==> config.mk <==
export PLATFORM = asap7
export DESIGN_NAME = display_bcd_seq
export DESIGN_NICKNAME = d
export VERILOG_FILES = /design/src/rtl/display_pkg.sv /design/src/rtl/display_bcd_seq_seg7_decod.sv /design/src/rtl/display_bcd_seq.sv
export SDC_FILE = /design/constraint.sdc
export NUM_CORES = 1
export LEC_CHECK = 0
export BUFFER_PORTS_ARGS = -buffer_cell BUFx4_ASAP7_75t_R
export CAP_MARGIN = 20
export CORE_MARGIN = 1
export CORE_UTILIZATION = 40
export CORNER = BC
export CTS_CLUSTER_SIZE = 40
export DETAILED_ROUTE_END_ITERATION = 12
export PLACE_DENSITY_LB_ADDON = 0.3
export SETUP_SLACK_MARGIN = 15.0
export SYNTH_ARGS = -nofsm -noshare
export SYNTH_HDL_FRONTEND = slang
export SYNTH_HIERARCHICAL = 1
export SYNTH_MINIMUM_KEEP_SIZE = 0
export SYNTH_SLANG_ARGS = --single-unit
==> constraint.sdc <==
# times in ps, capacitances in fF
create_clock -name clk -period 390 [get_ports clk]
set_input_delay 19.5 -clock clk [delete_from_list [all_inputs] [get_ports clk]]
set_output_delay 19.5 -clock clk [all_outputs]
set_load 10 [all_outputs]
==> src/rtl/display_pkg.sv <==
// Shared constants for the BCD seven-segment display path: active-low
// segment codes ({a,b,c,d,e,f,g} MSB..LSB), the sequencer state type and
// the decimal threshold helper used for overflow detection.
package display_pkg;

  localparam logic [6:0] SEG_0     = 7'b0000001;
  localparam logic [6:0] SEG_1     = 7'b1001111;
  localparam logic [6:0] SEG_2     = 7'b0010010;
  localparam logic [6:0] SEG_3     = 7'b0000110;
  localparam logic [6:0] SEG_4     = 7'b1001100;
  localparam logic [6:0] SEG_5     = 7'b0100100;
  localparam logic [6:0] SEG_6     = 7'b0100000;
  localparam logic [6:0] SEG_7     = 7'b0001111;
  localparam logic [6:0] SEG_8     = 7'b0000000;
  localparam logic [6:0] SEG_9     = 7'b0000100;
  localparam logic [6:0] SEG_BLANK = 7'b1111111;
  localparam logic [6:0] SEG_DASH  = 7'b1111110;

  typedef enum logic [1:0] {
    IDLE,
    CONV,
    LOAD
  } state_t;

  // 10**n, used as the first value that no longer fits in n decimal digits
  function automatic int pow10(input int n);
    int r;
    r = 1;
    for (int i = 0; i < n; i++) r = r * 10;
    return r;
  endfunction

endpackage

==> src/rtl/display_bcd_seq_seg7_decod.sv <==
// Combinational BCD to active-low seven-segment decoder. Codes 10..15 and
// an asserted blank input both produce a dark digit.
module seg7_decod
  import display_pkg::*;
(
  input  logic [3:0] bcd_i,
  input  logic       blank_i,
  output logic [6:0] code_o
);

  // Table lookup; anything outside 0..9 stays dark
  always_comb begin
    code_o = SEG_BLANK;
    if (!blank_i) begin
      case (bcd_i)
        4'd0:    code_o = SEG_0;
        4'd1:    code_o = SEG_1;
        4'd2:    code_o = SEG_2;
        4'd3:    code_o = SEG_3;
        4'd4:    code_o = SEG_4;
        4'd5:    code_o = SEG_5;
        4'd6:    code_o = SEG_6;
        4'd7:    code_o = SEG_7;
        4'd8:    code_o = SEG_8;
        4'd9:    code_o = SEG_9;
        default: code_o = SEG_BLANK;
      endcase
    end
  end

endmodule

==> src/rtl/display_bcd_seq.sv <==
// Binary seconds to N_DIG BCD digits via a sequential double-dabble, plus a
// tenths digit, decoded to held active-low seven-segment codes. Provides
// leading-zero blanking, overflow dashes and a one-deep request buffer.
module display_bcd_seq
  import display_pkg::*;
#(
  parameter int BIN_W    = 10,
  parameter int N_DIG    = 3,
  parameter int BLANK_LZ = 1
) (
  input  logic                   clk,
  input  logic                   rst,
  input  logic                   enable,
  input  logic [BIN_W-1:0]       seg,
  input  logic [3:0]             dec,
  output logic [7*(N_DIG+1)-1:0] digitos,
  output logic                   busy,
  output logic                   done,
  output logic                   overflow
);

  localparam int          BCD_W  = 4 * N_DIG;
  localparam int          DIG_W  = 7 * (N_DIG + 1);
  localparam int          CNT_W  = $clog2(BIN_W);
  localparam logic [63:0] THRESH = 64'(pow10(N_DIG));

  state_t                  state_q;
  logic [CNT_W-1:0]        cnt_q;
  logic                    pending_q;
  logic                    ld_q;
  logic                    busy_q;
  logic                    done_q;
  logic                    ovf_q;
  logic                    ovf_cap_q;
  logic [BIN_W-1:0]        bin_q;
  logic [BCD_W-1:0]        bcd_q;
  logic [3:0]              dec_q;
  logic [DIG_W-1:0]        dig_q;
  logic [DIG_W-1:0]        dig_d;
  logic [N_DIG:0][3:0]     dig_bcd;
  logic [N_DIG:0]          dig_blank;
  logic [N_DIG:0][6:0]     code;
  logic                    accept;
  logic                    seg_ovf;

  // Add-3 correction on every BCD nibble of 5 or more, ahead of the shift
  function automatic logic [BCD_W-1:0] add3(input logic [BCD_W-1:0] b);
    logic [BCD_W-1:0] r;
    logic [3:0]       nib;
    r = b;
    for (int i = 0; i < N_DIG; i++) begin
      nib = b[4*i +: 4];
      if (nib >= 4'd5) nib = nib + 4'd3;
      r[4*i +: 4] = nib;
    end
    return r;
  endfunction

  // Display of seg=0, dec=0: tenths and units "0", upper digits per blanking mode
  function automatic logic [DIG_W-1:0] reset_digits();
    logic [DIG_W-1:0] r;
    r = '0;
    for (int i = 0; i <= N_DIG; i++)
      r[7*i +: 7] = (i <= 1 || BLANK_LZ == 0) ? SEG_0 : SEG_BLANK;
    return r;
  endfunction

  assign accept  = (state_q == IDLE) && (enable || pending_q);
  assign seg_ovf = ({{(64-BIN_W){1'b0}}, seg} >= THRESH);

  // Sequencer: IDLE -> CONV (BIN_W shifts) -> LOAD -> IDLE, with one-deep request buffer
  always_ff @(posedge clk) begin
    if (rst) begin
      state_q   <= IDLE;
      cnt_q     <= '0;
      pending_q <= 1'b0;
      ld_q      <= 1'b0;
      busy_q    <= 1'b0;
    end else begin
      busy_q <= (state_q != IDLE);
      ld_q   <= (state_q == LOAD);
      case (state_q)
        IDLE: begin
          if (accept) begin
            state_q   <= CONV;
            cnt_q     <= '0;
            pending_q <= 1'b0;
          end
        end
        CONV: begin
          cnt_q <= cnt_q + CNT_W'(1);
          if (cnt_q == CNT_W'(BIN_W - 1)) state_q <= LOAD;
          if (enable) pending_q <= 1'b1;
        end
        LOAD: begin
          state_q <= IDLE;
          if (enable) pending_q <= 1'b1;
        end
        default: state_q <= IDLE;
      endcase
    end
  end

  // Conversion datapath: capture on accept, otherwise shift-add-3 while converting
  always_ff @(posedge clk) begin
    if (accept) begin
      bin_q     <= seg;
      bcd_q     <= '0;
      dec_q     <= dec;
      ovf_cap_q <= seg_ovf;
    end else if (state_q == CONV) begin
      {bcd_q, bin_q} <= {add3(bcd_q), bin_q} << 1;
    end
  end

  // Digit selection and leading-zero blanking, scanning from the top digit down
  always_comb begin
    logic zero_above;
    dig_bcd    = '0;
    dig_blank  = '0;
    zero_above = 1'b1;
    dig_bcd[0] = dec_q;
    for (int k = N_DIG; k >= 1; k--) begin
      dig_bcd[k]   = bcd_q[4*(k-1) +: 4];
      zero_above   = zero_above && (bcd_q[4*(k-1) +: 4] == 4'd0);
      dig_blank[k] = (BLANK_LZ != 0) && (k > 1) && zero_above;
    end
  end

  for (genvar gi = 0; gi <= N_DIG; gi++) begin : g_dec
    seg7_decod u_dec (
      .bcd_i   (dig_bcd[gi]),
      .blank_i (dig_blank[gi]),
      .code_o  (code[gi])
    );
  end

  // Integer digits become dashes on overflow; tenths always decoded normally
  always_comb begin
    dig_d = '0;
    for (int i = 0; i <= N_DIG; i++)
      dig_d[7*i +: 7] = (i > 0 && ovf_cap_q) ? SEG_DASH : code[i];
  end

  // Output registers: loaded one cycle after LOAD, held until the next update
  always_ff @(posedge clk) begin
    if (rst) begin
      dig_q  <= reset_digits();
      ovf_q  <= 1'b0;
      done_q <= 1'b0;
    end else begin
      done_q <= ld_q;
      if (ld_q) begin
        dig_q <= dig_d;
        ovf_q <= ovf_cap_q;
      end
    end
  end

  assign digitos  = dig_q;
  assign busy     = busy_q;
  assign done     = done_q;
  assign overflow = ovf_q;

endmodule

Yosys cells after proc, flatten, opt, wreduce, memory -nomap -nowiden
Memory sizes are Yosys's and may differ from the RTL's. A register that Yosys moved wholly into a read port is not among the register bits.
Cells that the tools add are included.
{ "word_totals": {"in_bits": 17, "ff_bits": 66, "elab_cells": 68, "memories": 4, "rom_bits": 448} }
{ "op_classes": {"n_addsub": 4, "n_reduce_logical": 14, "n_eq_ne": 6, "n_mux": 24, "magnitude_cmp": 4} }
{ "memory_table": {"columns": ["name", "words", "width", "read_ports", "rd_clocked_by_memory_dff", "wr", "line", "source"], "rows": [
  ["(no name shown)", 16, 7, 1, 1, 0, "display_bcd_seq_seg7_decod.sv:15", "case (bcd_i)"],
  ["(no name shown)", 16, 7, 1, 1, 0, "display_bcd_seq_seg7_decod.sv:15", null],
  ["(no name shown)", 16, 7, 1, 1, 0, "display_bcd_seq_seg7_decod.sv:15", null],
  ["(no name shown)", 16, 7, 1, 1, 0, "display_bcd_seq_seg7_decod.sv:15", null]
]} }
{ "op_table": {"columns": ["operator", "count"], "rows": [
  ["4-bit two-way mux", 9],
  ["7-bit two-way mux", 5],
  ["10-bit two-way mux", 2],
  ["4-bit by 3-bit greater-or-equal comparator with 1-bit output, second input constant", 3],
  ["10-bit greater-or-equal comparator, second input constant", 1],
  ["4-bit by 2-bit adder with 4-bit output, second input constant", 2],
  ["4-bit zero test", 2],
  ["4-bit case mux with 2 select lines", 1],
  ["2-bit nonzero test", 4],
  ["4-bit by 1-bit adder with 4-bit output, second input constant", 1],
  ["4-bit == test, second input constant", 1],
  ["2-bit two-way mux", 2],
  ["2-bit inequality test, second input constant", 2],
  ["2-bit case mux with 2 select lines", 1],
  ["2-bit AND reduction", 2],
  ["3-bit by 2-bit adder with 3-bit output, second input constant", 1],
  ["3-bit two-way mux", 1],
  ["3-bit AND reduction", 1],
  ["2-bit by 1-bit == test with 1-bit output, second input constant", 1],
  ["2-bit == test, second input constant", 1],
  ["1-bit logical AND", 2],
  ["2-bit zero test", 1],
  ["1-bit two-way mux", 2],
  ["2-bit by 1-bit inequality test with 1-bit output, second input constant", 1],
  ["other kinds (3)", 3]
]} }

Logic depth before layout (Yosys ltp)
Gate-level depths: netlist (run 1).
{ "depth": {"word_depth": 4, "ltp_mapped": 8, "mapped_depth_nobuf": 7} }

By module
Netlist (run 1), hierarchy kept.
{ "modules_own_cells": {"columns": ["mod", "area_per_inst_um2", "cells_each", "instances", "seq_area_each_um2"], "rows": [
  ["display_bcd_seq", 41.436, 326, 1, 19.246],
  ["seg7_decod at g_dec[1].u_dec ...", 3.047, 31, 2, 0.000],
  ["seg7_decod at g_dec[0].u_dec", 3.164, 31, 1, 0.000],
  ["seg7_decod at g_dec[2].u_dec", 2.974, 30, 1, 0.000]
]} }

Worst setup path before layout (run 1)
Ideal clock, no wire load.
{ "synth_path": {"kind": "register -> register", "from": "register bcd_q[8]", "to": "register dig_q[16], in the netlist digitos[16]", "path_slack_ps": 192.6, "t_required_ps": 381.0, "arrival_ps": 188.4, "synth_period_minus_slack_ps": 197.4, "setup_ps": 9.0, "stages_incl_launch_ff": 8, "cell_sequence": "DFFHQNx1 -> NAND2x1 -> NOR2x1 -> AND5x1 -> AO21x1 -> OR2x2 -> AND2x2 -> OR3x1"} }
{ "synth_lines": {"columns": ["item", "line", "source"], "rows": [
  ["from (decl)", "display_bcd_seq.sv:36", "logic [BCD_W-1:0] bcd_q;"],
  ["from (signal assigned)", "display_bcd_seq.sv:112", "{bcd_q, bin_q} <= {add3(bcd_q), bin_q} << 1;"],
  ["to (signal assigned)", "display_bcd_seq.sv:148", "dig_q <= reset_digits();"],
  ["to (signal assigned)", "display_bcd_seq.sv:154", "dig_q <= dig_d;"],
  ["to (decl)", "display_bcd_seq.sv:38", "logic [DIG_W-1:0] dig_q;"]
]} }

==> load_flow_metrics.sql, run 1 <==
INSERT INTO impl_metrics (metric_group, metric, value, unit) VALUES
('status', 'outcome', 'complete, no violations', ''),
('timing', 'worst_slack', '176', 'ps'),
('route', 'drt_iter0_markers', '85', ''),
('power', 'clockPowerShare', '0.318', ''),
('timing', 'fmaxAchievable', '4680', 'MHz'),
('logic_synthesis', 'synth_area_per_cell', '0.120', 'µm²'),
('clock_tree', 'count_of_h_tree_levels_built_during_cts', '3', ''),
('route', 'antenna_violating_nets_post_route', '0', ''),
('layout', 'layout.area.seq', '19.2', 'µm²'),
('logic_synthesis', 'synth_top_area_cell', 'DFFHQNx1_ASAP7_75t_R', ''),
('critical_path', 'worst_r2r_startpoint', 'ld_q', ''),
('timing', 'rsz0062_at_grt', 'no', ''),
('logic_synthesis', 'syn-cell-area', '53.7', 'µm²'),
('logic_synthesis', 'synth.area.top_cells', 'DFFHQNx1_ASAP7_75t_R (36%), AO21x1_ASAP7_75t_R (11%), INVx1_ASAP7_75t_R (6.0%)', ''),
('timing', 'post-route-min-period', '214', 'ps'),
('logic_synthesis', 'dominantRegCellSynth', 'DFFHQNx1_ASAP7_75t_R', ''),
('timing', 'setup_viol', '0', ''),
('logic_synthesis', 'ys_top_cells_by_count', 'INVx1_ASAP7_75t_R (74), AO21x1_ASAP7_75t_R (70), DFFHQNx1_ASAP7_75t_R (66)', ''),
('power', 'powerDensity', '9590', 'mW/mm²'),
('clock_tree', 'post_cts_resize_count', '0', ''),
('power', 'seqPwrFrac', '0.487', ''),
('clock_tree', 'cts_post_setup_buffers_inserted', '0', ''),
('critical_path', 'worstRegToRegCells', '3', ''),
('clock_tree', 'cts_tree', 'built', ''),
('logic_synthesis', 'post-synth-top-count-cell', 'INVx1_ASAP7_75t_R', ''),
('power', 'pwr-share-comb', '0.195', ''),
('layout', 'layout.filler_cells', '670', ''),
('critical_path', 'setup.worst_path.class', 'flip-flop to flip-flop', ''),
('route', 'detail_route.first_pass.iterations', '4', ''),
('power', 'ir_worst_vdd', '2350', 'µV'),
('layout', 'multi_input_area', '27.7', 'µm²'),
('critical_path', 'endpoint_kind', 'flip-flop', ''),
('logic_synthesis', 'postSynthCellCount', '449', ''),
('floorplan', 'top_ports', '48', ''),
('clock_tree', 'cts_max_path_buffers', '2', ''),
('hold_path', 'worstHoldPathType', 'primary input to flip-flop', ''),
('layout', 'postLayoutCoreUtil', '0.464', ''),
('critical_path', 'regToRegSetupSlack', '176', 'ps'),
('power', 'leakagePower', '41.7', 'nW'),
('floorplan', 'die-area', '184', 'µm²'),
('global_routing', 'via_count_of_the_first_global_routing_pass', '3571', ''),
('timing', 'final-max-slew-violation-count', '0', ''),
('timing', 'fin_skew', '2.38', 'ps'),
('layout', 'drive_gt1_frac', '0.330', ''),
('route', 'route.detailed.vias_per_inst', '6.42', ''),
('critical_path', 'required', '429', 'ps'),
('timing', 'timing_worst_slew_pin_value', '103', 'ps'),
('floorplan', 'die_height', '13.6', 'µm'),
('critical_path', 'r2r_end', 'digitos[11]', ''),
('logic_synthesis', 'flop_and_latch_count_out_of_synthesis', '66', ''),
('logic_synthesis', 'synthesis.yosys.warnings', '36', ''),
('layout', 'layout.nets', '518', ''),
('layout', 'layout-area-overhead-vs-synth', '13.4', '%'),
('critical_path', 'crit_arrival', '253', 'ps'),
('clock_tree', 'tritoncts.num_buffers', '9', ''),
('place', 'port_buffers', '47', ''),
('place', 'pre_cts_slack', '169', 'ps'),
('floorplan', 'initial_core_util', '0.410', ''),
('layout', 'finish.cell_count_without_fillers', '590', ''),
('route', 'routed_wl', '911', 'µm'),
('logic_synthesis', 'post_synth_num_cell_types', '34', ''),
('layout', 'n_antenna_cell', '0', ''),
('power', 'cellInternalPower', '0.424', 'mW'),
('clock_tree', 'clkSlewWorstSetupHoldPaths', '15', 'ps'),
('global_routing', 'globalRoute.totalOverflow', '0', ''),
('clock_tree', 'clock-root-buffer', 'BUFx4_ASAP7_75t_R', ''),
('global_routing', 'first_pass_grt_wire_length', '1550', 'µm'),
('route', 'post_drt_wl_per_cell', '1.54', 'µm'),
('floorplan', 'die-width', '13.6', 'µm'),
('job', 'maxCapViolCount', '0', ''),
('timing', 'fin_setup_tns', '0', 'ps');
layout by cell type, fill, tap and decap left out, types with 2 or more instances in the layout:
| cell type | instances |
|---|---|
| OA211x2_ASAP7_75t_R | 18 |
| OR2x2_ASAP7_75t_R | 18 |
| DFFHQNx1_ASAP7_75t_R | 66 |
| INVx1_ASAP7_75t_R | 74 |
| AO221x1_ASAP7_75t_R | 14 |
| XNOR2x2_ASAP7_75t_R | 3 |
| NAND2x1_ASAP7_75t_R | 21 |
| NOR2x1_ASAP7_75t_R | 18 |
| AO221x2_ASAP7_75t_R | 3 |
| BUFx4f_ASAP7_75t_R | 2 |
| NOR3x1_ASAP7_75t_R | 2 |
| AO32x1_ASAP7_75t_R | 11 |
| AND2x2_ASAP7_75t_R | 30 |
| TIELOx1_ASAP7_75t_R | 10 |
| AND3x1_ASAP7_75t_R | 5 |
| AO21x2_ASAP7_75t_R | 2 |
| AND4x1_ASAP7_75t_R | 5 |
| OR4x1_ASAP7_75t_R | 3 |
| AOI21x1_ASAP7_75t_R | 2 |
| BUFx2_ASAP7_75t_R | 15 |
| INVx2_ASAP7_75t_R | 3 |
| AO21x1_ASAP7_75t_R | 70 |
| OA21x2_ASAP7_75t_R | 7 |
| OR3x1_ASAP7_75t_R | 20 |
| BUFx4_ASAP7_75t_R | 56 |
| INVx4_ASAP7_75t_R | 2 |
| OAI21x1_ASAP7_75t_R | 17 |
routing by layer:
| metal | routed length (µm) | part of all wire | track usage | up-vias |
|---|---|---|---|---|
| M6 | 0 | 0 | 0 | 0 |
| M3 | 432 | 0.47 | 0.124 | 154 |
| M1 | - | - | - | 1604 |
| M4 | 73 | 0.080 | 0.0299 | 32 |
| M5 | 24 | 0.026 | 0.0181 | 0 |
| M7 | 0 | 0 | 0 | - |
| M2 | 380 | 0.42 | 0.143 | 1999 |
registers in the layout, summed over array words and instances (netlist names), 2 cells and up:
name / flops
state_q: 2
bin_q: 10
dec_q: 4
bcd_q: 12
digitos: 28
cnt_q: 4
worst max-delay path by stage:
stage	startpoint	to	slack (ps)
floorplan	bcd_q[8]	digitos[16]	193
global route	ld_q	digitos[10]	164
CTS	ld_q	digitos[10]	173
global placement	ld_q	digitos[10]	172
finish	ld_q	digitos[11]	176
detailed placement	ld_q	digitos[8]	169
power groups by stage:
| stage | Sequential [mW] | Combinational (mW) | Clock (mW) |
|---|---|---|---|
| after floorplan | 0.292 | 0.109 | 0 |
| after global placement | 0.293 | 0.110 | 0 |
| after detailed placement | 0.294 | 0.111 | 0 |
| after CTS | 0.285 | 0.113 | 0.188 |
| after global routing | 0.285 | 0.120 | 0.196 |
| final | 0.284 | 0.114 | 0.186 |
what timing repair did:
item | 4_1_cts | 5_1_grt
hold buffers | 10 | 2
endpoints found under the hold margin | 13 | 2
setup endpoints to repair | 0 | 0
logic make-up after synthesis:
family / count (synthesis) / synth area share
other: 1 / 0.000815
AO/OA/AOI/OAI: 146 / 0.291
AND/OR/NAND/NOR: 126 / 0.216
flip-flops: 66 / 0.359
XOR/XNOR: 3 / 0.00896
buffers and inverters: 107 / 0.124
worst max-delay path, cell delays in order (launching register included):
cell                  delay, ps
DFFHQNx1_ASAP7_75t_R         75
INVx1_ASAP7_75t_R            60
NAND2x1_ASAP7_75t_R          42
OA211x2_ASAP7_75t_R          27
area by class of cell:
| class | instances | share of cell area |
|---|---|---|
| Timing Repair Buffer | 60 | 0.0946 |
| Clock buffer | 15 | 0.0264 |
| Sequential cell | 66 | 0.316 |
| Tie cell | 10 | 0.00719 |
| Multi-Input combinational cell | 275 | 0.455 |
| Inverter | 79 | 0.0589 |
| Clock inverter | 1 | 0.00120 |
| Tap cell | 84 | 0.0402 |
metrics by stage:
step           cell area, µm²  hold slack, ps  power (mW)
3_3_place_gp             58.3            35.8       0.403
5_1_grt                  60.9           0.110       0.601
4_1_cts                  60.7           0.831       0.586
6_report                 60.9            2.61       0.584
2_1_floorplan            54.1            23.1       0.402
3_5_place_dp             58.3            36.0       0.404
Power figures use the tool's default switching activity.
==> run 2, diff against run 1 <==
==> constraint.sdc (replaced) <==
# times in ps, capacitances in fF
create_clock -name clk -period 219 [get_ports clk]
set_input_delay 10.95 -clock clk [delete_from_list [all_inputs] [get_ports clk]]
set_output_delay 10.95 -clock clk [all_outputs]
set_load 10 [all_outputs]
==> load_flow_metrics.sql, run 2 (synthesis gave the netlist of run 1 again) <==
INSERT INTO impl_metrics (metric_group, metric, value, unit) VALUES
('route', 'routed_wl', '951', 'µm'),
('place', 'dpl.cell_count', '569', ''),
('timing', 'timing_worst_slew_pin_value', '101', 'ps'),
('clock_tree', 'count_of_h_tree_levels_built_during_cts', '3', ''),
('timing', 'final-max-slew-violation-count', '0', ''),
('power', 'clockPowerShare', '0.417', ''),
('critical_path', 'regToRegSetupSlack', '25', 'ps'),
('floorplan', 'die_height', '13.6', 'µm'),
('clock_tree', 'worst_skew_pair.late_latency', '47', 'ps'),
('power', 'pwr-share-comb', '0.172', ''),
('place', 'port_buffers', '47', ''),
('critical_path', 'critical_path.n_buffers_inverters', '0', ''),
('critical_path', 'crit_slowest_cell', 'DFFHQNx1_ASAP7_75t_R', ''),
('layout', 'largest_reg_flops', '28', ''),
('power', 'ir_worst_vdd', '8070', 'µV'),
('clock_tree', 'post_cts_resize_count', '0', ''),
('place', 'gp_congestion', '0.520', ''),
('job', 'maxCapViolCount', '0', ''),
('route', 'antenna_violating_nets_post_route', '0', ''),
('clock_tree', 'cts_max_path_buffers', '2', ''),
('route', 'drc', '0', ''),
('layout', 'layout.nets', '541', ''),
('layout', 'postLayoutCoreUtil', '0.486', ''),
('timing', 'setup_viol', '0', ''),
('layout', 'drive_gt1_frac', '0.359', ''),
('power', 'leakagePower', '44.6', 'nW'),
('place', 'hpwl', '647', 'µm'),
('floorplan', 'die-area', '184', 'µm²'),
('route', 'detailroute.via_count', '3855', ''),
('layout', 'layout-area-overhead-vs-synth', '18.7', '%'),
('global_routing', 'via_count_of_the_first_global_routing_pass', '3636', ''),
('route', 'route.detailed.vias_per_inst', '6.29', ''),
('critical_path', 'endpoint_kind', 'flip-flop', ''),
('power', 'powerDensity', '19300', 'mW/mm²'),
('clock_tree', 'cts.hold.buffers_added', '28', ''),
('place', 'placement.cell_area', '58.9', 'µm²'),
('floorplan', 'num_rows', '42', ''),
('clock_tree', 'tritoncts.num_buffers', '9', ''),
('route', 'detail_route.first_pass.iterations', '3', ''),
('critical_path', 'required', '265', 'ps'),
('floorplan', 'top_ports', '48', ''),
('floorplan', 'die-width', '13.6', 'µm'),
('layout', 'finish.cell_count_without_fillers', '613', ''),
('timing', 'rsz0062_at_grt', 'no', ''),
('power', 'p_sw', '0.310', 'mW'),
('place', 'pre_cts_slack', '21.5', 'ps'),
('clock_tree', 'clkSlewWorstSetupHoldPaths', '18', 'ps'),
('critical_path', 'cell_chain_critical_path', 'NAND2x1 > NOR2x1 > AND5x1 > AO21x1 > OR2x2 > AND2x2 > OR3x1', ''),
('power', 'total_power', '1.23', 'mW'),
('layout', 'final_cell_mix', 'INVx1_ASAP7_75t_R (74), AO21x1_ASAP7_75t_R (70), DFFHQNx1_ASAP7_75t_R (66), BUFx4_ASAP7_75t_R (56), AND2x2_ASAP7_75t_R (30)', ''),
('status', 'outcome', 'complete, no violations', ''),
('critical_path', 'startpoint_type', 'flip-flop', ''),
('critical_path', 'crit_arrival', '240', 'ps'),
('clock_tree', 'cts_tree', 'built', ''),
('layout', 'n_antenna_cell', '0', ''),
('clock_tree', 'clock-root-buffer', 'BUFx4_ASAP7_75t_R', ''),
('critical_path', 'critical_path.max_fanout', '6', ''),
('clock_tree', 'cts.sinks', '66', ''),
('route', 'drt_iter0_markers', '97', ''),
('timing', 'worst_slack', '25.0', 'ps'),
('global_routing', 'grt_usage', '0.0670', ''),
('timing', 'fmaxAchievable', '5150', 'MHz'),
('floorplan', 'floorplan.core_area', '131', 'µm²'),
('clock_tree', 'cts_post_setup_buffers_inserted', '0', ''),
('timing', 'finalHoldViolCount', '0', ''),
('timing', 'slew_headroom', '0.686', ''),
('global_routing', 'grt_max_degree', '32', ''),
('power', 'seqPwrFrac', '0.412', ''),
('route', 'post_drt_wl_per_cell', '1.55', 'µm'),
('power', 'cellInternalPower', '0.917', 'mW'),
('critical_path', 'worst_path_largest_cell_delay', '50', 'ps'),
('power', 'share_of_total_power_consumed_by_net_switching', '0.253', ''),
('critical_path', 'timing.critical_path.max_delay_family', 'simple AND/OR/NAND/NOR gates', ''),
('floorplan', 'initial_core_util', '0.410', ''),
('global_routing', 'globalRoute.totalOverflow', '0', ''),
('critical_path', 'setup.worst_path.class', 'flip-flop to flip-flop', ''),
('timing', 'worst_hold_slack', '4.15', 'ps'),
('layout', 'post_layout_inst_area', '63.7', 'µm²'),
('timing', 'post-route-min-period', '194', 'ps'),
('global_routing', 'first_pass_grt_wire_length', '1610', 'µm'),
('hold_path', 'worstHoldPathType', 'primary input to flip-flop', ''),
('timing', 'final_min_period_over_clock_period', '0.886', ''),
('timing', 'fin_skew', '2.45', 'ps'),
('layout', 'mostFrequentLayoutCell', 'INVx1_ASAP7_75t_R', ''),
('timing', 'fin_setup_tns', '0', 'ps');
run 2: cell types whose count changed in the layout (fill, tap and decap cells not counted), sizes merged:
cell,previous run,this run
BUF,75,97
INV,80,81
run 2: power groups by stage:
stage,logic (mW),clock network (mW),registers (mW)
floorplan,0.195,0,0.520
global placement,0.198,0,0.522
detailed placement,0.199,0,0.522
CTS,0.211,0.516,0.505
global route,0.222,0.530,0.506
finish,0.211,0.511,0.505
run 2: worst paths after layout:
check | start | to | cells past startpoint
max | bcd_q[8] | digitos[16] | 7
min | seg[2] | bin_q[2] | 4
max reg2reg | bcd_q[8] | digitos[16] | 7
min reg2reg | bin_q[9] | bcd_q[0] | 1
run 2: cell type report:
class	instances	area (µm²)
Clock buffer	14	2.58
Clock inverter	2	0.175
Fill cell	693	67.3
Inverter	79	3.59
Multi-Input combinational cell	275	27.7
Sequential cell	66	19.2
Tap cell	84	2.45
Tie cell	10	0.437
Timing Repair Buffer	83	7.54
run 2: worst reg2reg max path: cells and delay by family (launching register included):
kind               cells  stage delay, ps
AOI/OAI and AO/OA      1              22
DFF                    1              50
and+or+nand+nor        6             121
run 2: metal layers:
metal / GRT usage / vias up / routed length [µm]
M1: - / 1650 / -
M2: 0.156 / 2015 / 406
M3: 0.125 / 155 / 447
M4: 0.0222 / 35 / 69
M5: 0.0257 / 0 / 27
M6: 0 / 0 / 0
M7: 0 / - / 0
==> run 3, diff against run 2 <==
--- a/config.mk
+++ b/config.mk
@@ -8,7 +8,7 @@
 export BUFFER_PORTS_ARGS = -buffer_cell BUFx4_ASAP7_75t_R
 export CAP_MARGIN = 20
 export CORE_MARGIN = 1
-export CORE_UTILIZATION = 40
+export CORE_UTILIZATION = 50
 export CORNER = BC
 export CTS_CLUSTER_SIZE = 40
 export DETAILED_ROUTE_END_ITERATION = 12
==> load_flow_metrics.sql, run 3 (synthesis gave the netlist of run 1 again) <==
INSERT INTO impl_metrics (metric_group, metric, value, unit) VALUES
('clock_tree', 'tritoncts.num_buffers', '9', ''),
('global_routing', 'grt_usage', '0.0782', ''),
('floorplan', 'floorplan.core_area', '106', 'µm²'),
('layout', 'postLayoutCoreUtil', '0.594', ''),
('route', 'antenna_violating_nets_post_route', '0', ''),
('job', 'maxCapViolCount', '0', ''),
('clock_tree', 'cts_max_path_buffers', '2', ''),
('timing', 'setup_viol', '0', ''),
('timing', 'worst_slack', '22.0', 'ps'),
('clock_tree', 'count_of_h_tree_levels_built_during_cts', '3', ''),
('timing', 'finalHoldViolCount', '0', ''),
('route', 'post_drt_wl_per_cell', '1.55', 'µm'),
('critical_path', 'crit_arrival', '243', 'ps'),
('timing', 'fin_setup_tns', '0', 'ps'),
('layout', 'finish.cell_count_without_fillers', '607', ''),
('critical_path', 'worstRegToRegCells', '7', ''),
('global_routing', 'first_pass_grt_wire_length', '1570', 'µm'),
('layout', 'mostFrequentLayoutCell', 'INVx1_ASAP7_75t_R', ''),
('critical_path', 'startpoint_type', 'flip-flop', ''),
('hold_path', 'worstHoldPathType', 'primary input to flip-flop', ''),
('timing', 'fin_skew', '4.12', 'ps'),
('route', 'drt_iter0_markers', '139', ''),
('hold_path', 'whs_path_depth', '4', ''),
('layout', 'layout-area-overhead-vs-synth', '17.1', '%'),
('global_routing', 'via_count_of_the_first_global_routing_pass', '3691', ''),
('timing', 'timing_worst_slew_pin_value', '100', 'ps'),
('hold_path', 'hold_path_end', 'bin_q[0]', ''),
('place', 'dpl.cell_count', '560', ''),
('route', 'route.detailed.vias_per_inst', '6.49', ''),
('power', 'ir_worst_vdd', '6460', 'µV'),
('power', 'leakagePower', '44.1', 'nW'),
('clock_tree', 'cts_tree', 'built', ''),
('critical_path', 'critical_path.max_fanout', '6', ''),
('critical_path', 'setup.worst_path.class', 'flip-flop to flip-flop', ''),
('global_routing', 'globalRoute.totalOverflow', '0', ''),
('place', 'port_buffers', '47', ''),
('place', 'gp_congestion', '0.552', ''),
('floorplan', 'num_rows', '38', ''),
('critical_path', 'required', '265', 'ps'),
('route', 'routed_wl', '940', 'µm'),
('timing', 'post-route-min-period', '197', 'ps'),
('place', 'hpwl', '642', 'µm'),
('layout', 'drive_gt1_frac', '0.365', ''),
('clock_tree', 'clkSlewWorstSetupHoldPaths', '27', 'ps'),
('global_routing', 'grt_max_degree', '32', ''),
('timing', 'rsz0062_at_grt', 'no', ''),
('layout', 'n_antenna_cell', '0', ''),
('layout', 'layout.nets', '543', ''),
('floorplan', 'die_height', '12.4', 'µm'),
('critical_path', 'r2r_end', 'digitos[16]', ''),
('timing', 'slew_headroom', '0.687', ''),
('hold_path', 'holdCritStartpoint', 'seg[0]', ''),
('layout', 'post_layout_inst_area', '62.8', 'µm²'),
('floorplan', 'die-width', '12.4', 'µm'),
('floorplan', 'top_ports', '48', ''),
('clock_tree', 'cts.sinks', '66', ''),
('layout', 'final_cell_mix', 'INVx1_ASAP7_75t_R (74), AO21x1_ASAP7_75t_R (70), DFFHQNx1_ASAP7_75t_R (64), BUFx4_ASAP7_75t_R (47), BUFx2_ASAP7_75t_R (38)', ''),
('status', 'outcome', 'complete, no violations', ''),
('place', 'pre_cts_slack', '15.6', 'ps'),
('route', 'detail_route.first_pass.iterations', '4', ''),
('timing', 'fmaxAchievable', '5080', 'MHz'),
('timing', 'final_min_period_over_clock_period', '0.899', ''),
('layout', 'largest_reg_flops', '28', ''),
('critical_path', 'worst_r2r_startpoint', 'bcd_q[9]', ''),
('floorplan', 'initial_core_util', '0.507', ''),
('critical_path', 'regToRegSetupSlack', '22', 'ps'),
('floorplan', 'die-area', '153', 'µm²'),
('route', 'drc', '0', ''),
('power', 'powerDensity', '17200', 'mW/mm²'),
('critical_path', 'endpoint_kind', 'flip-flop', ''),
('route', 'detailroute.via_count', '3939', ''),
('place', 'placement.cell_area', '58.6', 'µm²'),
('timing', 'final-max-slew-violation-count', '0', ''),
('clock_tree', 'clock-root-buffer', 'BUFx2_ASAP7_75t_R', ''),
('clock_tree', 'worst_skew_pair.late_latency', '47', 'ps');
## run 3: cell count changes in the layout (fill, tap and decap cells not counted), sizes merged
| cell | change |
|---|---|
| BUF | +2 |
## run 3: worst max-delay path, stage by stage, from the launching register on
cell and delay [ps]:
DFFHQNx1_ASAP7_75t_R 46, NAND2x1_ASAP7_75t_R 22, NOR2x1_ASAP7_75t_R 22, AND5x1_ASAP7_75t_R 33, AO21x1_ASAP7_75t_R 21, OR2x2_ASAP7_75t_R 17, AND2x2_ASAP7_75t_R 13, OR3x1_ASAP7_75t_R 20
## run 3: worst max-delay path by stage
| stage | start | to |
|---|---|---|
| floorplan | bcd_q[8] | digitos[16] |
| global placement | bcd_q[9] | digitos[16] |
| detailed placement | bcd_q[9] | digitos[16] |
| global route | bcd_q[9] | digitos[16] |
| CTS | bcd_q[9] | digitos[16] |
| finish | bcd_q[9] | digitos[16] |
## run 3: per-layer routing
layer | vias to the layer above | GRT usage | wire length, µm
M7 | - | 0 | 0
M3 | 213 | 0.154 | 447
M2 | 2030 | 0.176 | 374
M6 | 0 | 0 | 0
M5 | 0 | 0.0272 | 30
M4 | 42 | 0.0266 | 87
M1 | 1654 | - | -
## run 3: cell type report
class | instances | area, µm²
tap | 76 | 2.22
inverter | 79 | 3.59
clock buffer | 14 | 1.75
sequential | 66 | 19.3
fill | 578 | 43.0
timing repair buffer | 85 | 7.71
clock inverter | 2 | 0.146
multi-input combinational | 275 | 27.7
tie | 10 | 0.437
## run 3: repair_timing
| action | in CTS | in global routing |
|---|---|---|
| setup buffers | 0 | 3 |
| hold endpoints to repair | 24 | 0 |
| hold buffers | 28 | 0 |
| setup endpoints to repair | 0 | 2 |
| resized for setup | 0 | 2 |
## run 3: report_power, final
part,internal (mW),leakage [nW],switching [mW],total [mW]
combinational,0.103,32.4,0.107,0.210
sequential,0.486,10.2,0.0179,0.503
clock,0.198,1.53,0.170,0.368
## run 3: metrics by stage
step / hold WS [ps] / power, mW
after floorplan: 14.5 / 0.715
after global placement: 32.0 / 0.718
after detailed placement: 32.2 / 0.721
after CTS: 2.65 / 1.09
after global routing: 0.421 / 1.11
final: 4.19 / 1.08
